## src/rtl/gc_operand_fetch.sv

```systemverilog
// Operand fetch stage: waits for both input wire labels to be written, reads them
// from the dual-port label RAM, and hands labels plus descriptor to the garbling core.
module gc_operand_fetch #(
    parameter int S        = 13,
    parameter int K        = 128,
    parameter int T        = 2,
    parameter int RD_LAT   = 1,
    parameter int WAIT_MAX = 1023
) (
    input  logic         clk,
    input  logic         rst_n,
    input  logic         clr,
    input  logic         gate_valid,
    output logic         gate_ready,
    input  logic [S-1:0] gate_addr_a,
    input  logic [S-1:0] gate_addr_b,
    input  logic         gate_unary,
    input  logic [S-1:0] gate_out_addr,
    input  logic [T-1:0] gate_type,
    output logic         rd_req_0,
    output logic         rd_req_1,
    output logic [S-1:0] rd_addr_0,
    output logic [S-1:0] rd_addr_1,
    input  logic         rd_data_ready_0,
    input  logic         rd_data_ready_1,
    input  logic         stall_rd,
    input  logic [K-1:0] rd_data_0,
    input  logic [K-1:0] rd_data_1,
    output logic         op_valid,
    input  logic         op_ready,
    output logic [K-1:0] op_label_a,
    output logic [K-1:0] op_label_b,
    output logic [S-1:0] op_out_addr,
    output logic [T-1:0] op_type,
    output logic         op_unary,
    output logic         dep_hang
);

    localparam int CW_RAW = $clog2(WAIT_MAX + 1);
    localparam int CW     = (CW_RAW > 10) ? CW_RAW : 10;
    localparam logic [CW-1:0] WAIT_LIMIT = CW'(WAIT_MAX);
    localparam logic [1:0]    LAT_LOAD   = 2'(RD_LAT - 1);

    typedef enum logic [2:0] {
        ST_IDLE,
        ST_CHECK,
        ST_READ,
        ST_WAIT,
        ST_OUT
    } state_t;

    state_t        state_q, state_d;
    logic [S-1:0]  addr_a_q, addr_a_d;
    logic [S-1:0]  addr_b_q, addr_b_d;
    logic [S-1:0]  out_addr_q, out_addr_d;
    logic [T-1:0]  type_q, type_d;
    logic          unary_q, unary_d;
    logic [K-1:0]  label_a_q, label_a_d;
    logic [K-1:0]  label_b_q, label_b_d;
    logic [CW-1:0] wait_cnt_q, wait_cnt_d;
    logic [1:0]    lat_cnt_q, lat_cnt_d;
    logic          dep_hang_q, dep_hang_d;
    logic          deps_ok;

    assign deps_ok = rd_data_ready_0 & (rd_data_ready_1 | unary_q);

    // NOTE: sequential state uses non-blocking (<=) so every register samples pre-edge values.
    always_ff @(posedge clk or negedge rst_n) begin
        if (!rst_n) begin
            state_q    <= ST_IDLE;
            addr_a_q   <= '0;
            addr_b_q   <= '0;
            out_addr_q <= '0;
            type_q     <= '0;
            unary_q    <= 1'b0;
            label_a_q  <= '0;
            label_b_q  <= '0;
            wait_cnt_q <= '0;
            lat_cnt_q  <= '0;
            dep_hang_q <= 1'b0;
        end else begin
            state_q    <= state_d;
            addr_a_q   <= addr_a_d;
            addr_b_q   <= addr_b_d;
            out_addr_q <= out_addr_d;
            type_q     <= type_d;
            unary_q    <= unary_d;
            label_a_q  <= label_a_d;
            label_b_q  <= label_b_d;
            wait_cnt_q <= wait_cnt_d;
            lat_cnt_q  <= lat_cnt_d;
            dep_hang_q <= dep_hang_d;
        end
    end

    // NOTE: every comb output gets a default first, so no path can infer a latch.
    always_comb begin
        state_d = state_q;
        if (clr) begin
            state_d = ST_IDLE;
        end else begin
            case (state_q)
                ST_IDLE:  if (gate_valid)        state_d = ST_CHECK;
                ST_CHECK: if (deps_ok)           state_d = ST_READ;
                ST_READ:  if (!stall_rd)         state_d = ST_WAIT;
                ST_WAIT:  if (lat_cnt_q == 2'd0) state_d = ST_OUT;
                ST_OUT:   if (op_ready)          state_d = ST_IDLE;
                default:                         state_d = ST_IDLE;
            endcase
        end
    end

    always_comb begin
        gate_ready = (state_q == ST_IDLE);
        rd_req_0   = (state_q == ST_READ);
        rd_req_1   = (state_q == ST_READ) & ~unary_q;
        op_valid   = (state_q == ST_OUT);
        rd_addr_0  = addr_a_q;
        rd_addr_1  = unary_q ? addr_a_q : addr_b_q;
    end

    always_comb begin
        addr_a_d   = addr_a_q;
        addr_b_d   = addr_b_q;
        out_addr_d = out_addr_q;
        type_d     = type_q;
        unary_d    = unary_q;
        label_a_d  = label_a_q;
        label_b_d  = label_b_q;
        wait_cnt_d = wait_cnt_q;
        lat_cnt_d  = lat_cnt_q;
        dep_hang_d = dep_hang_q;
        if (clr) begin
            addr_a_d   = '0;
            addr_b_d   = '0;
            out_addr_d = '0;
            type_d     = '0;
            unary_d    = 1'b0;
            label_a_d  = '0;
            label_b_d  = '0;
            wait_cnt_d = '0;
            lat_cnt_d  = '0;
            dep_hang_d = 1'b0;
        end else begin
            case (state_q)
                ST_IDLE: begin
                    if (gate_valid) begin
                        addr_a_d   = gate_addr_a;
                        addr_b_d   = gate_addr_b;
                        out_addr_d = gate_out_addr;
                        type_d     = gate_type;
                        unary_d    = gate_unary;
                    end
                end
                ST_CHECK: begin
                    if (deps_ok) begin
                        wait_cnt_d = '0;
                    end else begin
                        // Saturate rather than wrap so a long hang never looks fresh again.
                        if (wait_cnt_q != '1) wait_cnt_d = wait_cnt_q + 1'b1;
                        if (wait_cnt_d >= WAIT_LIMIT) dep_hang_d = 1'b1;
                    end
                end
                ST_READ: begin
                    if (!stall_rd) lat_cnt_d = LAT_LOAD;
                end
                ST_WAIT: begin
                    if (lat_cnt_q == 2'd0) begin
                        label_a_d = rd_data_0;
                        label_b_d = unary_q ? '0 : rd_data_1;
                    end else begin
                        lat_cnt_d = lat_cnt_q - 2'd1;
                    end
                end
                default: ;
            endcase
        end
    end

    assign op_label_a  = label_a_q;
    assign op_label_b  = label_b_q;
    assign op_out_addr = out_addr_q;
    assign op_type     = type_q;
    assign op_unary    = unary_q;
    assign dep_hang    = dep_hang_q;

endmodule

```

## config.mk

```make
export PLATFORM = asap7
export DESIGN_NAME = gc_operand_fetch
export DESIGN_NICKNAME = d
export VERILOG_FILES = /design/src/rtl/gc_operand_fetch.sv
export SDC_FILE = /design/constraint.sdc
export NUM_CORES = 1
export LEC_CHECK = 0
export BUFFER_PORTS_ARGS = -buffer_cell BUFx2_ASAP7_75t_R
export CAP_MARGIN = 25
export CORE_UTILIZATION = 35
export CORNER = BC
export DETAILED_ROUTE_END_ITERATION = 12
export GPL_TIMING_DRIVEN = 0
export PLACE_DENSITY = 0.72
export SLEW_MARGIN = 20
export SYNTH_ARGS = -nofsm -noshare
export SYNTH_HDL_FRONTEND = slang
export SYNTH_SLANG_ARGS = --single-unit
```

## constraint.sdc

```tcl
# times in ps, capacitances in fF
create_clock -name clk -period 220 [get_ports clk]
set_input_delay 44 -clock clk [delete_from_list [all_inputs] [get_ports clk]]
set_output_delay 44 -clock clk [all_outputs]
set_load 0.5 [all_outputs]
```

==> run_results.csv, run 1 <==
group,metric,value,unit
layout,fin_util,55.9,%
job,max_cap_violations,0,
route,dr.pass1.iters,4,
route,wire_per_inst,2.36,microns
power_and_ir_drop,powerDensity,16800,nW/um^2
sta,slew_headroom,20.0,%
floorplan,die_width,25.1,microns
logic_synthesis,syn-instance-count,1142,
clock_network,cts_buffer_depth,3,
clock_network,clkSinkCount,314,
setup_path,crit_family,"flip-flops",
sta,period_needed,246,ps
layout,antenna_cells,0,
placement,dp_hpwl,4.52,mm
route,drt_iter0_markers,488,
sta,fin_ws,-25.7,ps
setup_path,rrSetupSlack,5,ps
power_and_ir_drop,swShare,33.2,%
global_route,overflow,0,
placement,numPortBuffers,607,
clock_network,cts_tree,"built",
power_and_ir_drop,peakVddDrop,7.80,mV
logic_synthesis,synth_seq_cells,314,
logic_synthesis,synth-seq-area-share,63.7,%
layout,final_common_cell,"BUFx2",
route,antenna_left,0,
floorplan,die_height,25.1,microns
setup_path,crit_chain,"BUFx6f > BUFx12f > NAND2x1 > OA21x2 > BUFx2",
sta,fmax,4070,MHz
floorplan,io_pins,609,
layout,multi_input_area,47.2,sq um
setup_path,crit_path_max_fanout,8,
layout,drive_gt1_share,49.5,%
hold_path,holdCritPathClass,"input port to flop",
logic_synthesis,synth_cell_type_count,23,
setup_path,critical_path_class,"flop to primary output",
sta,fin_crit_sh,112,%
global_route,grt_pass1_vias,17469,
sta,setup_violations,14,
power_and_ir_drop,intPower,0.00333,W
layout,fillers,2209,
placement,dp.cells,2235,
floorplan,start_util,35.3,%
power_and_ir_drop,p_seq_share,35.3,%
route,drt-total-wl,6.49,mm
route,vias,18869,
floorplan,rows,85,
logic_synthesis,synth_warnings,1,
sta,fin_skew,8.12,ps
clock_network,clock_latency,68,ps
setup_path,worstReg2RegStart,"wait_cnt_q[1]",
sta,rsz0062_at_grt,"true",
layout,seqCellArea,119,sq um
logic_synthesis,synthArstFlopShare,100,%
clock_network,numCtsBuffers,17,
clock_network,cts.reportedPaths.clkPinSlew,21,ps
route,vias_per_cell,6.86,
setup_path,cp_num_cells,5,
setup_path,end_kind,"primary output",
setup_path,cp.required,176,ps
global_route,grt_pass1_wl,9.68,mm
setup_path,start_kind,"flop",
layout,fin_nets,2880,
setup_path,slowest_delay,54,ps
floorplan,dieArea,630,sq um
outcome,status,"complete, but fails checks",
sta,tightest_slew,256,ps
sta,drv_slew,0,
setup_path,r2r_end,"dep_hang",
setup_path,crit_buf_inv,3,
global_route,grt_max_degree,96,
placement,gp_congestion,0.654,
setup_path,cp.arrival,202,ps
clock_network,h-tree-depth,1,
layout,final_cell_mix,"BUFx2, DFFASRHQNx1, TIEHIx1, INVx1, AO32x1",
setup_path,crit_end,"rd_addr_1[9]",
logic_synthesis,avgSynthCellArea,0.164,sq um
sta,hold_viol,0,
clock_network,root_buffer,"BUFx8",
power_and_ir_drop,power.leakage,143,nW
layout,syn_to_final_growth,58.4,%
logic_synthesis,synth_area,187,sq um
setup_path,r2r_cells,6,
outcome,failed_checks,"setup timing",
layout,fin_cells,2752,
setup_path,worstSetupStartpoint,"op_unary",
route,drc,0,
power_and_ir_drop,pwr-share-comb,34.3,%
global_route,grtUsageTotal,11.9,%
floorplan,design.core.area,529,sq um
logic_synthesis,ys.flop_type,"DFFASRHQNx1",
power_and_ir_drop,clockPowerShare,30.4,%
power_and_ir_drop,switching_power,0.00166,W
setup_path,slowest_stage,"DFFASRHQNx1",
==> kinds of logic after synthesis <==
group,count (synthesis),share of synthesized area [%]
buffers and inverters,418,11.4
AO/OA/AOI/OAI,346,21.7
flip-flops,314,63.7
AND/OR/NAND/NOR,61,2.98
XOR/XNOR,2,0.172
other,1,0.0234
==> cell type report <==
| type | instances | area share (%) |
|---|---|---|
| multi-input cells | 409 | 16.0 |
| plain buffers | 101 | 2.94 |
| well taps | 170 | 1.68 |
| clock inverters | 4 | 0.128 |
| flip-flops and latches | 314 | 40.2 |
| inverters | 315 | 4.67 |
| repair buffers | 1102 | 27.8 |
| tie cells | 314 | 4.64 |
| clock buffers | 23 | 2.02 |
==> cell usage after synthesis, types with 2 or more instances <==
library cell / n / area share [%]
AND3x1: 9 / 0.42
XNOR2x2: 2 / 0.17
OAI22x1: 2 / 0.16
AND2x2: 5 / 0.23
DFFASRHQNx1: 314 / 64
NOR2x1: 3 / 0.14
AO21x1: 5 / 0.23
BUFx2: 103 / 4.0
NAND2x1: 22 / 1.0
OR5x1: 2 / 0.12
OA21x2: 21 / 1.1
OAI21x1: 11 / 0.69
AO22x1: 44 / 3.1
OR4x1: 5 / 0.27
AO32x1: 258 / 16
AOI21x1: 5 / 0.31
OR3x1: 8 / 0.37
OR4x2: 2 / 0.12
INVx1: 315 / 7.4
OR2x2: 3 / 0.14
==> layer usage <==
layer	up-vias	routed length, microns	track usage, %
M3	2148	3150	24.4
M6	2	3	0
M2	9782	1870	25.2
M7	-	0	0
M5	14	369	3.89
M1	6510	-	-
M4	413	1100	4.74
==> flip-flops by register name (all words and copies together), names as in the netlist <==
register	flops
rd_addr_0	13
op_type	2
state_q	3
op_label_b	128
lat_cnt_q	2
dep_hang	1
addr_b_q	13
op_unary	1
op_label_a	128
op_out_addr	13
wait_cnt_q	10
==> what timing repair did <==
action                                  CTS  global route
hold endpoints to repair                358            13
resized for setup                        64            26
gates cloned                              1             0
hold buffers                            454            13
endpoints found under the setup margin  260           243
pin swaps                                10             2
setup buffers                            18             7
==> stage by stage <==
step | total power (W) | cell area, sq um | setup slack (ps) | setup TNS (ps) | hold slack [ps]
after floorplan | 0.00254 | 201 | -8.79 | -8.79 | 27.1
after global placement | 0.00313 | 250 | -244 | -68413 | 38.2
after detailed placement | 0.00315 | 251 | -18.4 | -2805 | 39.0
after CTS | 0.00493 | 294 | -24.2 | -307 | 0.0132
after global routing | 0.00513 | 296 | -33.4 | -432 | 0.0221
final | 0.00498 | 296 | -25.7 | -313 | 2.78
==> power by group through the flow <==
stage / Sequential, W / Clock, W / Combinational, W
finish: 0.00176 / 0.00151 / 0.00171
global route: 0.00177 / 0.00158 / 0.00178
CTS: 0.00176 / 0.00153 / 0.00164
detailed placement: 0.00179 / 0 / 0.00135
global placement: 0.00179 / 0 / 0.00134
floorplan: 0.00178 / 0 / 0.000759
==> worst min-delay path by stage <==
stage	slack, ps	cells after the start	from	end
after floorplan	27	0	rst_n	addr_b_q[0]
after global placement	38	1	dep_hang	dep_hang
after detailed placement	39	1	dep_hang	dep_hang
after CTS	0.01	3	rd_data_1[111]	op_label_b[111]
after global routing	0.02	3	rd_data_1[88]	op_label_b[88]
final	3	3	rd_data_1[93]	op_label_b[93]
==> worst register-to-register path, stage by stage (launching register included) <==
cell,delay [ps]
DFFASRHQNx1,51
OR4x2,36
OR4x2,33
OA21x2,14
OR5x1,31
OR4x1,30
OAI21x1,7
(Power assumes the default switching activity.)
==> run 2, diff against run 1 <==
--- a/config.mk
+++ b/config.mk
@@ -12,6 +12,7 @@
 export DETAILED_ROUTE_END_ITERATION = 12
 export GPL_TIMING_DRIVEN = 0
 export PLACE_DENSITY = 0.72
+export SETUP_SLACK_MARGIN = 10.0
 export SLEW_MARGIN = 20
 export SYNTH_ARGS = -nofsm -noshare
 export SYNTH_HDL_FRONTEND = slang
==> run 2 against run 1 <==
Net effect: the run still ends with setup timing unresolved; utilization up 1.8 points; sequential power is essentially flat; critical path type unchanged; critical path depth did not move; via count rose by 2.3%; clock power hardly changed; worst hold slack worse by 0.23 ps.
==> run_results.csv, run 2 (synthesis gave the netlist of run 1 again) <==
group,metric,value,unit
hold_path,holdCritPathClass,"input port to flop",
setup_path,r2r_cells,6,
clock_network,clock_latency,66,ps
floorplan,design.core.area,529,sq um
placement,dp_hpwl,4.52,mm
power_and_ir_drop,peakVddDrop,7.72,mV
layout,fin_cells,2780,
route,vias_per_cell,6.94,
floorplan,start_util,35.3,%
floorplan,die_height,25.1,microns
sta,fin_ws,-22.1,ps
placement,place_ws,-18.4,ps
route,wl_m3,3.33,mm
route,wire_per_inst,2.43,microns
sta,drv_slew,0,
layout,fillers,2099,
setup_path,critical_path_class,"flop to primary output",
floorplan,rows,85,
setup_path,crit_path_max_fanout,8,
clock_network,root_buffer,"BUFx8",
setup_path,end_kind,"primary output",
layout,final_cell_mix,"BUFx2, DFFASRHQNx1, TIEHIx1, INVx1, AO32x1",
placement,dp.cells,2235,
layout,final_common_cell,"BUFx2",
route,drt_iter0_markers,487,
sta,setup_violations,15,
clock_network,cts.reportedPaths.clkPinSlew,18,ps
clock_network,clkSinkCount,314,
clock_network,h-tree-depth,1,
sta,holdWs,2.55,ps
setup_path,rrSetupSlack,4,ps
layout,drive_gt1_share,50.1,%
power_and_ir_drop,powerDensity,16800,nW/um^2
route,drt-total-wl,6.76,mm
setup_path,worstSetupStartpoint,"op_unary",
layout,multi_input_area,47.4,sq um
outcome,status,"complete, but fails checks",
layout,syn_to_final_growth,63.5,%
route,wl_m2,1.95,mm
sta,fin_crit_sh,110,%
setup_path,start_kind,"flop",
global_route,grt_pass1_wl,9.74,mm
setup_path,worstReg2RegStart,"wait_cnt_q[7]",
sta,slew_headroom,27.6,%
route,dr.pass1.iters,5,
clock_network,cts_tree,"built",
layout,fin_nets,2908,
setup_path,cp.required,176,ps
floorplan,dieArea,630,sq um
sta,tightest_slew,232,ps
clock_network,cts_buffer_depth,3,
floorplan,io_pins,609,
setup_path,r2r_end,"dep_hang",
layout,seqCellArea,119,sq um
hold_path,hold_start,"rd_data_1[96]",
layout,antenna_cells,0,
global_route,overflow,0,
global_route,grtUsageTotal,11.9,%
sta,fmax,4130,MHz
floorplan,die_width,25.1,microns
placement,numPortBuffers,607,
sta,period_needed,242,ps
sta,fin_skew,7.07,ps
setup_path,cp.arrival,198,ps
route,vias,19294,
job,max_cap_violations,0,
outcome,failed_checks,"setup timing",
clock_network,numCtsBuffers,17,
power_and_ir_drop,power,0.00515,W
placement,gp_congestion,0.654,
setup_path,crit_end,"rd_addr_1[8]",
route,drc,0,
route,antenna_left,0,
power_and_ir_drop,power.leakage,156,nW
sta,hold_viol,0,
global_route,grt_pass1_vias,17612,
route,dr_wl_m4,1.12,mm
sta,rsz0062_at_grt,"true",
global_route,grt_max_degree,96,
run 2: changes by cell type in the layout (fill, tap and decap cells not counted), sizes merged:
cell,change
BUF,+28
run 2: worst max-delay path, stage by stage, from the launching register on:
cell and delay [ps]:
DFFASRHQNx1 53, BUFx6f 21, BUFx12f 14, NAND2x1 11
OA21x2 17, BUFx2 13
run 2: area by class of cell:
| type | count | area share (%) |
|---|---|---|
| Multi-Input combinational cell | 409 | 15.5 |
| Clock buffer | 23 | 1.96 |
| Tap cell | 170 | 1.62 |
| Sequential cell | 314 | 39.0 |
| Buffer | 103 | 4.57 |
| Tie cell | 314 | 4.49 |
| Inverter | 315 | 4.54 |
| Clock inverter | 4 | 0.124 |
| Timing Repair Buffer | 1128 | 28.2 |
run 2: worst min path at each step:
stage / to / slack (ps) / cells after the start
floorplan: addr_b_q[0] / 27 / 0
finish: op_label_b[96] / 3 / 3
global route: op_label_b[88] / -0.1 / 3
global placement: dep_hang / 38 / 1
detailed placement: dep_hang / 39 / 1
CTS: op_label_b[111] / 0.01 / 3
run 2: per-stage QoR:
step           setup TNS, ps  utilization (%)  cell area [sq um]
6_report                -274             57.7                306
4_1_cts                 -315             55.8                295
5_1_grt                 -449             57.7                306
3_3_place_gp          -68413             47.2                250
3_5_place_dp           -2805             47.4                251
2_1_floorplan          -8.79                -                201
run 2: report_power, final:
group	total [W]	switching [W]	internal, W	leakage, nW
Clock	0.00152	0.000748	0.000770	6.16
Combinational	0.00187	0.000863	0.00101	118
Sequential	0.00176	0.0000913	0.00167	31.6
run 2: timing repair:
action	4_1_cts	5_1_grt
pin swaps	13	114
setup buffers	21	14
hold buffers	454	11
setup endpoints to repair	262	294
cloned	1	17
hold endpoints to repair	358	11
resized for setup	102	155
run 2: routing by layer:
| metal | GRT usage, % | part of all wire, % | vias up |
|---|---|---|---|
| M7 | 0 | 0 | - |
| M6 | 0 | 0.030 | 0 |
| M5 | 3.82 | 5.4 | 12 |
| M4 | 5.05 | 17 | 442 |
| M3 | 24.4 | 49 | 2262 |
| M2 | 25.2 | 29 | 10012 |
| M1 | - | - | 6566 |
